<file path="config.mk">
export PLATFORM = asap7
export DESIGN_NAME = vga_image_renderer
export DESIGN_NICKNAME = d
export VERILOG_FILES = /design/src/rtl/vga_image_renderer.sv
export SDC_FILE = /design/constraint.sdc
export NUM_CORES = 1
export LEC_CHECK = 0
export BUFFER_PORTS_ARGS = -buffer_cell BUFx2_ASAP7_75t_R
export CORE_MARGIN = 1.5
export CORE_UTILIZATION = 30
export CORNER = TC
export CTS_CLUSTER_SIZE = 24
export DETAILED_ROUTE_END_ITERATION = 7
export GPL_ROUTABILITY_DRIVEN = 0
export PLACE_DENSITY = 0.65
export SLEW_MARGIN = 20
export SYNTH_ARGS = -nofsm -noshare
export SYNTH_HDL_FRONTEND = slang
export SYNTH_SLANG_ARGS = --single-unit
</file>
<file path="constraint.sdc">
# times in ps, capacitances in fF
create_clock -name clk -period 360 [get_ports clk]
set_input_delay 54 -clock clk [delete_from_list [all_inputs] [get_ports clk]]
set_output_delay 54 -clock clk [all_outputs]
set_load 0.5 [all_outputs]
</file>
<file path="src/rtl/vga_image_renderer.sv">
// vga_image_renderer: 3-stage pixel pipeline centring a grayscale image, read from a
// 1-cycle sync-read memory, inside the VGA active area. Define BORDER_EN for a white 1-px frame.
module vga_image_renderer #(
  parameter logic [9:0]  H_OFFSET = 10'd144,
  parameter logic [9:0]  V_OFFSET = 10'd33,
  parameter logic [9:0]  ACT_W    = 10'd640,
  parameter logic [9:0]  ACT_H    = 10'd480,
  parameter logic [9:0]  IMG_X    = 10'd192,
  parameter logic [9:0]  IMG_Y    = 10'd112,
  parameter logic [9:0]  IMG_W    = 10'd256,
  parameter logic [9:0]  IMG_H    = 10'd256,
  parameter int unsigned ADDR_W   = 16,
  parameter logic [7:0]  BG_COLOR = 8'h00
) (
  input  logic              clk,
  input  logic              rst,
  input  logic [9:0]        posx,
  input  logic [9:0]        posy,
  input  logic              h_sync_in,
  input  logic              v_sync_in,
  input  logic              img_en,
  output logic [ADDR_W-1:0] mem_addr,
  output logic              mem_rd,
  input  logic [7:0]        mem_data,
  output logic [7:0]        vga_r,
  output logic [7:0]        vga_g,
  output logic [7:0]        vga_b,
  output logic              vga_hs,
  output logic              vga_vs,
  output logic              vga_blank_n,
  output logic              frame_start
);

  localparam logic [9:0] ACT_X1 = H_OFFSET + ACT_W;
  localparam logic [9:0] ACT_Y1 = V_OFFSET + ACT_H;
  localparam logic [9:0] IMG_X0 = H_OFFSET + IMG_X;
  localparam logic [9:0] IMG_Y0 = V_OFFSET + IMG_Y;
  localparam logic [9:0] IMG_X1 = IMG_X0 + IMG_W;
  localparam logic [9:0] IMG_Y1 = IMG_Y0 + IMG_H;
  localparam logic [9:0] IMG_XL = IMG_X1 - 10'd1;

  logic              origin, act_d, rect_d, img_d;
  logic [9:0]        col;
  logic [ADDR_W-1:0] line_base_d, line_base_q, mem_addr_d, mem_addr_q;
  logic              img_en_q, mem_rd_q;
  logic              act1_q, img1_q, hs1_q, vs1_q, fs1_q;
  logic              act2_q, img2_q, hs2_q, vs2_q, fs2_q;
  logic [7:0]        pix_d, pix_q;
  logic              hs3_q, vs3_q, blank_q, fs3_q;

  // Address is line_base plus column offset; line_base steps by IMG_W on each line's last pixel.
  always_comb begin
    origin = (posx == '0) && (posy == '0);
    act_d  = (posx >= H_OFFSET) && (posx < ACT_X1) && (posy >= V_OFFSET) && (posy < ACT_Y1);
    rect_d = (posx >= IMG_X0) && (posx < IMG_X1) && (posy >= IMG_Y0) && (posy < IMG_Y1);
    img_d  = rect_d && img_en_q;
    col    = posx - IMG_X0;
    mem_addr_d  = img_d ? line_base_q + ADDR_W'(col) : mem_addr_q;
    line_base_d = line_base_q;
    if (origin) begin
      line_base_d = '0;
    end else if (img_d && (posx == IMG_XL)) begin
      line_base_d = line_base_q + ADDR_W'(IMG_W);
    end
  end

`ifdef BORDER_EN
  localparam logic [9:0] IMG_XB0 = IMG_X0 - 10'd1;
  localparam logic [9:0] IMG_YB0 = IMG_Y0 - 10'd1;

  logic brd_d, brd1_q, brd2_q;

  always_comb begin
    brd_d = img_en_q && act_d && !rect_d &&
            (posx >= IMG_XB0) && (posx <= IMG_X1) && (posy >= IMG_YB0) && (posy <= IMG_Y1);
  end

  always_ff @(posedge clk) begin
    if (rst) begin
      brd1_q <= 1'b0;
      brd2_q <= 1'b0;
    end else begin
      brd1_q <= brd_d;
      brd2_q <= brd1_q;
    end
  end

  always_comb begin
    pix_d = img2_q ? mem_data : (act2_q ? (brd2_q ? 8'hFF : BG_COLOR) : '0);
  end
`else
  always_comb begin
    pix_d = img2_q ? mem_data : (act2_q ? BG_COLOR : '0);
  end
`endif

  // frame_start rides the same 3-stage pipe so every output refers to one input pixel.
  always_ff @(posedge clk) begin
    if (rst) begin
      line_base_q <= '0;
      mem_addr_q  <= '0;
      mem_rd_q    <= 1'b0;
      img_en_q    <= 1'b0;
      act1_q      <= 1'b0;
      img1_q      <= 1'b0;
      hs1_q       <= 1'b1;
      vs1_q       <= 1'b1;
      fs1_q       <= 1'b0;
      act2_q      <= 1'b0;
      img2_q      <= 1'b0;
      hs2_q       <= 1'b1;
      vs2_q       <= 1'b1;
      fs2_q       <= 1'b0;
      pix_q       <= '0;
      hs3_q       <= 1'b1;
      vs3_q       <= 1'b1;
      blank_q     <= 1'b0;
      fs3_q       <= 1'b0;
    end else begin
      if (origin) begin
        img_en_q <= img_en;
      end
      line_base_q <= line_base_d;
      mem_addr_q  <= mem_addr_d;
      mem_rd_q    <= img_d;
      act1_q      <= act_d;
      img1_q      <= img_d;
      hs1_q       <= h_sync_in;
      vs1_q       <= v_sync_in;
      fs1_q       <= origin;
      act2_q      <= act1_q;
      img2_q      <= img1_q;
      hs2_q       <= hs1_q;
      vs2_q       <= vs1_q;
      fs2_q       <= fs1_q;
      pix_q       <= pix_d;
      hs3_q       <= hs2_q;
      vs3_q       <= vs2_q;
      blank_q     <= act2_q;
      fs3_q       <= fs2_q;
    end
  end

  assign mem_addr    = mem_addr_q;
  assign mem_rd      = mem_rd_q;
  assign vga_r       = pix_q;
  assign vga_g       = pix_q;
  assign vga_b       = pix_q;
  assign vga_hs      = hs3_q;
  assign vga_vs      = vs3_q;
  assign vga_blank_n = blank_q;
  assign frame_start = fs3_q;

endmodule
</file>
# --- Yosys cells after proc, flatten, opt, wreduce, memory -nomap -nowiden ---
# Index checks and enable logic that the tools add are counted.
classes:
  n_reduce_logical: 13
  eq_ne: 1
  n_addsub: 3
  order_cmp: 8
  bitwise: 1
op_table:
  columns: ["op", "n"]
  rows:
  - ["$lt A10 B10 Y1 const B", 3]
  - ["$ge A10 B8 Y1 const B", 2]
  - ["$logic_not A10 Y1", 2]
  - ["$add A16 B10 Y16", 1]
  - ["$add A16 B9 Y16 const B", 1]
  - ["$eq A10 B10 Y1 const B", 1]
  - ["$ge A10 B6 Y1 const B", 1]
  - ["$ge A10 B9 Y1 const B", 1]
  - ["$lt A10 B9 Y1 const B", 1]
  - ["$sub A10 B9 Y10 const B", 1]
  - ["$logic_and A1 B1 Y1", 9]
  - ["$reduce_or A2 Y1", 2]
  - ["$not A1 Y1", 1]
word_totals:
  ff_bits: 55
  elab_cells: 44
  out_inout_bits: 45
  inputBits: 33

# --- Longest topological paths before layout ---
# Gate-level depths: netlist of run 1.
logic_depth:
  word_depth: 6
  depth_mapped: 10

# --- Worst setup path after synthesis of run 1 ---
# No wires, ideal clock.
synth_timing:
  kind: "input-to-reg"
  start: "in posx[7]"
  end: "reg mem_addr_q[12] (netlist: mem_addr[12])"
  path_buffers: 2
  path_stages: 10
  arrival_ps: 309.8
  setup_ps: 20.6
  required_time_ps: 339.4
  path_slack_ps: 29.6
  path_cell_list: "BUFx2 NOR2x1 XNOR2x2 AND2x2 FAx1 BUFx2 OR3x1 XNOR2x2 OA21x2 NOR2x1"
synth_via:
  elab_chain_len: 5
synth_lines:
  columns: ["element", "line", "text"]
  rows:
  - ["from (decl)", "17", "input logic [9:0] posx,"]
  - ["branches (longest 5 deep; another with $add A16 B10 Y16)", null, null]
  - ["to (signal assigned)", "124", "mem_addr_q <= mem_addr_d;"]
  - ["to (decl)", "44", "logic [ADDR_W-1:0] line_base_d, line_base_q, mem_addr_d, mem_addr_q;"]
# Parallel ways; which one is timed is not known.
# A chain may end at the register's enable or synchronous reset.

# --- Worst setup path after layout of run 1 ---
layout_timing:
  start: "in posx[5]"
  end: "reg mem_addr_q[15] (netlist: mem_addr[15])"
# Same word-level chain as after synthesis.

==> results of run 1 <==
cell type report:
class	instances	area (µm²)	share of cell area
clock buffers	6	0.802	0.0201
clock inverters	2	0.146	0.00365
multi-input cells	146	15.0	0.376
well taps	76	2.22	0.0555
inverters	43	1.88	0.0471
flip-flops and latches	47	13.7	0.343
repair buffers	83	6.14	0.154
power breakdown:
part	internal (W)	total [W]	leakage, nW	switching [W]
Combinational	0.0000118	0.0000246	27.0	0.0000128
Clock	0.0000440	0.0000968	1.21	0.0000528
Sequential	0.000154	0.000154	10.3	0.000000443
worst reg2reg max path, stage delays in order, from the launching register on:
cell,delay (ps)
DFFHQNx1,64
OR2x2,29
OR5x1,51
OAI21x1,17
AND2x2,48
AND5x1,47
AO21x1,18
path summary, 6_finish.rpt:
| path | from | endpoint | cells after the start |
|---|---|---|---|
| setup reg to reg | img_en_q | line_base_q[9] | 6 |
| setup / recovery | posx[5] | mem_addr[15] | 10 |
| hold / removal | mem_data[4] | vga_b[4] | 2 |
| hold reg to reg | vs2_q | vga_vs | 1 |
state kept, by name, summed over array words and instances (netlist names):
register	count
mem_addr	16
line_base_q	8
vga_b	8
act1_q	1
act2_q	1
frame_start	1
fs1_q	1
fs2_q	1
hs1_q	1
hs2_q	1
img1_q	1
img2_q	1
img_en_q	1
vga_blank_n	1
vga_hs	1
vga_vs	1
vs1_q	1
vs2_q	1
routing by layer:
metal | vias up | wire (µm) | track usage
M1 | 970 | - | -
M2 | 1274 | 285 | 0.102
M3 | 142 | 306 | 0.0878
M4 | 45 | 58 | 0.0198
M5 | 0 | 39 | 0.0221
M6 | 0 | 0 | 0
M7 | - | 0 | 0
logic make-up after synthesis:
family | after synthesis | synth area share
xor gates and xnor gates | 8 | 0.0391
buffers and inverters | 71 | 0.124
AOI/OAI and AO/OA | 54 | 0.180
DFF | 47 | 0.418
and+or+nand+nor | 83 | 0.233
adders and majority gates | 1 | 0.00622
per-stage QoR:
stage | power, W | instance area (µm²)
4_1_cts | 0.000278 | 39.9
3_5_place_dp | 0.000186 | 39.0
5_1_grt | 0.000283 | 39.9
6_report | 0.000276 | 39.9
3_3_place_gp | 0.000186 | 39.0
2_1_floorplan | 0.000176 | 32.8
layout by cell type, fill, tap and decap left out, types with 7 or more instances in the layout:
master	synthesis	layout
DFFHQNx1	47	47
OAI21x1	9	9
AO21x1	15	15
INVx1	43	43
OR2x2	10	10
NOR2x1	15	15
OR4x1	11	11
OR3x1	10	10
AND2x2	13	13
XNOR2x2	7	7
BUFx2	26	82
NAND2x1	11	11
OA211x2	20	20
==> results.ini, run 1 <==
[sta]
clock_skew_ps = 6.11
tns_ps = 0
final_max_slew_viol_count = 0
period_minus_slack_ps = 285
tightest_slew_ps = 95.9
fmax_mhz = 3510
finalHoldViolations = 0
finalSetupViolCount = 0
layout_worst_path_cycle_share = 0.791
holdWs_ps = 7.79
setup_ws_ps = 75.2
rsz0062_at_grt = false
maxSlewHeadroom = 0.700

[clock_tree]
clock_path_buffers = 2
clk_pin_slew_worst_paths_ps = 43
postCtsSetupBuffers = 0
worstSkewPairLatency_ps = 59
h-tree-depth = 2
cts.hold.buffers_added = 0
clockRootBuffer = BUFx2
cts.sinks = 47
cts_tree = done
cts_resized = 0
numCtsBuffers = 5

[layout]
synthToLayoutAreaGrowth_pct = 21.7
fillers = 529
utilization = 0.373
layout-drive-gt1-share = 0.465
diodes = 0
nets = 360
fin_cells = 403

[yosys]
syn_area_per_cell_um2 = 0.124
synthTopCellsByArea = DFFHQNx1 (42%), OA211x2 (7.1%), BUFx2 (5.8%)
synth_ff_type = DFFHQNx1
yosysTopAreaCell = DFFHQNx1
yosys_warnings = 1
synth_common_cells = DFFHQNx1 (47), INVx1 (43), BUFx2 (26)
synth.yosys.seq_area_share = 0.418
synth_async_sr_flop_share = 0
synth_most_common_cell = DFFHQNx1
netlist_area_um2 = 32.8
synthDistinctLibCells = 26
yosys.area.top_type_share = 0.418
ys_ff_latch = 47
syn_nets = 298
synthCells = 264

[floorplanning]
core-area_um2 = 107
num_rows = 38
initial_utilization = 0.307
die_y_um = 13.5
dieArea_um2 = 181
die_w_um = 13.5
num_io_pins = 78

[setup_path]
cp.arrival_ps = 343
crit_top_cell = XNOR2x2
crit_chain = BUFx2 > OA21x2 > NOR2x1 > XNOR2x2 > AND2x2 > FAx1 > BUFx3 > OR3x1 > XNOR2x2 > OA211x2
reg2reg_slack_ps = 76
path_max_fanout = 6
worstSetupPathType = input pin to register
cpPeakStageDelay_ps = 41
start_kind = input pin
worst_path_max_delay_cell = XNOR2x2
critical_path_buf_inv_count = 2
crit_required_ps = 419
crit_family = XOR/XNOR gates
end_kind = register

[global_routing]
track_usage = 0.0471
grt_max_degree = 26
grt_pass1_wl_um = 1100
grt_overflow = 0
grt_pass1_vias = 2310

[run]
max_cap_viol_count = 0

[status]
outcome = finished, final reports clean

[power_and_ir_drop]
vdd_drop_max_uv = 2260
cellLeakagePower_nw = 38.5
powerDensity_nw_per_um2 = 6910

[route]
vias_per_cell = 6.03
vias = 2431
drtPass1Iterations = 3
totalWireLength_um = 690
drt-initial-drc-count = 31
ant_nets = 0
drc = 0
wire_per_inst_um = 1.71

[placement]
port_buffers = 77
dp_hpwl_um = 554
dp.cells = 395
place_ws_ps = 10.1

[hold_path]
worstHoldPathType = input pin to register

Power figures use the tool's default switching activity.
==> inputs of run 2 (changes only) <==
clock period = 270 ps   (was 360 ps; I/O delays follow)
==> run 2 against run 1 <==
Final cell count is 9.7% higher. Critical path type is now register to register. Sequential cell count stayed put. Clock power increased by 38%. Non-clock buffer count grew 39. Power is 38% higher.
==> results.ini, run 2 (same netlist as run 1, synthesis figures left out) <==
[clock_tree]
cts_tree = done  ; unchanged
h-tree-depth = 2  ; unchanged
clk_pin_slew_worst_paths_ps = 48  ; was 43 ps
clock_path_buffers = 2  ; unchanged
worstSkewPairLatency_ps = 59  ; about the same
cts.sinks = 47  ; unchanged
clockRootBuffer = BUFx2  ; unchanged
numCtsBuffers = 5  ; unchanged

[power_and_ir_drop]
p_total_w = 0.000382  ; was 0.000276 W
p_switching_w = 0.0000936  ; was 0.0000660 W
power_frac_clock = 0.350  ; was 0.351
vdd_drop_max_uv = 4850  ; was 2260 µV
power_frac_comb = 0.111  ; was 0.089
cellInternalPower_w = 0.000288  ; was 0.000210 W
p_sw_frac = 0.245  ; was 0.239
cellLeakagePower_nw = 44.4  ; was 38.5 nW
seqPwrFrac = 0.539  ; was 0.560
powerDensity_nw_per_um2 = 8730  ; was 6910 nW/µm²

[global_routing]
grt_pass1_wl_um = 1150  ; was 1100 µm
grt_overflow = 0  ; unchanged
track_usage = 0.0491  ; was 0.0471
grt_pass1_vias = 2432  ; was 2310
grt_max_degree = 20  ; was 26

[run]
max_cap_viol_count = 0  ; unchanged

[route]
wl_m2_um = 289  ; was 285 µm
route.m3.wl_um = 319  ; was 306 µm
totalWireLength_um = 729  ; was 690 µm
ant_nets = 0  ; unchanged
wire_per_inst_um = 1.65  ; was 1.71 µm
drt-initial-drc-count = 23  ; was 31
vias_per_cell = 5.61  ; was 6.03
drtPass1Iterations = 2  ; was 3
wl_m4_um = 76  ; was 58 µm
drc = 0  ; unchanged
vias = 2481  ; was 2431

[floorplanning]
die_y_um = 13.5  ; unchanged
initial_utilization = 0.307  ; unchanged
core-area_um2 = 107  ; unchanged
dieArea_um2 = 181  ; unchanged
num_io_pins = 78  ; unchanged
num_rows = 38  ; unchanged
die_w_um = 13.5  ; unchanged

[layout]
synthToLayoutAreaGrowth_pct = 33.4  ; was 21.7%
final_common_cell = BUFx2  ; unchanged
largest_reg_flops = 16  ; unchanged
fin_area_um2 = 43.7  ; was 39.9 µm²
final_cell_mix = BUFx2 (92), DFFHQNx1 (47), INVx1 (43)  ; was BUFx2 (82), DFFHQNx1 (47), INVx1 (43)
fillers = 552  ; was 529
utilization = 0.409  ; was 0.373
nets = 399  ; was 360
diodes = 0  ; unchanged
layout-drive-gt1-share = 0.525  ; was 0.465

[setup_path]
cp.arrival_ps = 326  ; was 343 ps
start_kind = register  ; was input pin
critical_path_buf_inv_count = 1  ; was 2
worstSetupPathType = register to register  ; was input pin to register
crit_chain = OR2x2 > OR5x1 > OAI21x1 > NAND2x2 > BUFx4f > OR4x1 > AND3x1  ; was BUFx2 > OA21x2 > NOR2x1 > XNOR2x2 > AND2x2 > FAx1 > BUFx3 > OR3x1 > XNOR2x2 > OA211x2
crit_family = simple AND/OR/NAND/NOR gates  ; was XOR/XNOR gates
end_kind = register  ; unchanged
crit_required_ps = 331  ; was 419 ps
path_max_fanout = 10  ; was 6
worst_path_max_delay_cell = DFFHQNx1  ; was XNOR2x2
cpPeakStageDelay_ps = 61  ; was 41 ps

[placement]
dpl_cell_area_um2 = 41.6  ; was 39.0 µm²
place_ws_ps = -38.5  ; was 10.1 ps
dp_hpwl_um = 607  ; was 554 µm
port_buffers = 77  ; unchanged

[sta]
fmax_mhz = 3770
finalSetupViolCount = 0  ; unchanged
setup_ws_ps = 5.06  ; was 75.2 ps
rsz0062_at_grt = false  ; unchanged
maxSlewHeadroom = 0.826  ; was 0.700
tightest_slew_ps = 55.6  ; was 95.9 ps
period_minus_slack_ps = 265
finalHoldViolations = 0  ; unchanged
layout_worst_path_cycle_share = 0.981
clock_skew_ps = 6.70  ; was 6.11 ps
final_max_slew_viol_count = 0  ; unchanged

[status]
outcome = finished, final reports clean  ; unchanged

[hold_path]
worstHoldPathType = input pin to register  ; unchanged

[run 2: cell types whose count changed in the layout (fill, tap and decap cells not counted), sizes merged]
cell | previous run | this run
BUF | 89 | 128
CKINVDC | 0 | 1
INV | 45 | 44
[run 2: worst paths after layout]
kind,from,endpoint,slack (ps),depth (start not counted)
worst max-delay path,img_en_q,line_base_q[10],5,7
worst min-delay path,img_en,img_en_q,5,2
worst max register to register,img_en_q,line_base_q[10],5,7
worst min register to register,vs1_q,vs2_q,42,1
[run 2: repair_timing]
action                                  CTS  global route
hold buffers                             10             0
endpoints found under the hold margin    10             0
setup buffers                             0             1
resized for setup                         1             1
endpoints found under the setup margin    4             6
pin swaps                                 0             1
[run 2: final cells by class]
type	count	area [µm²]	area share
multi-input combinational	146	15.2	0.347
sequential	47	13.7	0.313
timing repair buffer	122	9.55	0.218
tap	76	2.22	0.0507
clock buffer	6	0.802	0.0183
inverter	43	1.88	0.0430
clock inverter	2	0.394	0.00900
[run 2: metrics by stage]
step | setup TNS, ps | hold WS [ps] | cells
finish | 0 | 5.04 | 442
global route | 0 | 0.129 | 442
CTS | 0 | 3.96 | 441
detailed placement | -514 | 46.3 | 423
global placement | -487 | 45.8 | 423
floorplan | -72.5 | 45.7 | 264
[run 2: routing by layer]
layer	share of wire	GRT usage
M2	0.40	0.107
M3	0.44	0.0894
M4	0.10	0.0215
M5	0.062	0.0235
M6	0	0
M7	0	0
[run 2: power groups by stage]
stage / Clock, W / Sequential (W) / Combinational [W]
after CTS: 0.000136 / 0.000206 / 0.0000425
after detailed placement: 0 / 0.000215 / 0.0000398
final: 0.000134 / 0.000206 / 0.0000422
after global placement: 0 / 0.000215 / 0.0000393
after global routing: 0.000143 / 0.000206 / 0.0000443
after floorplan: 0 / 0.000215 / 0.0000191
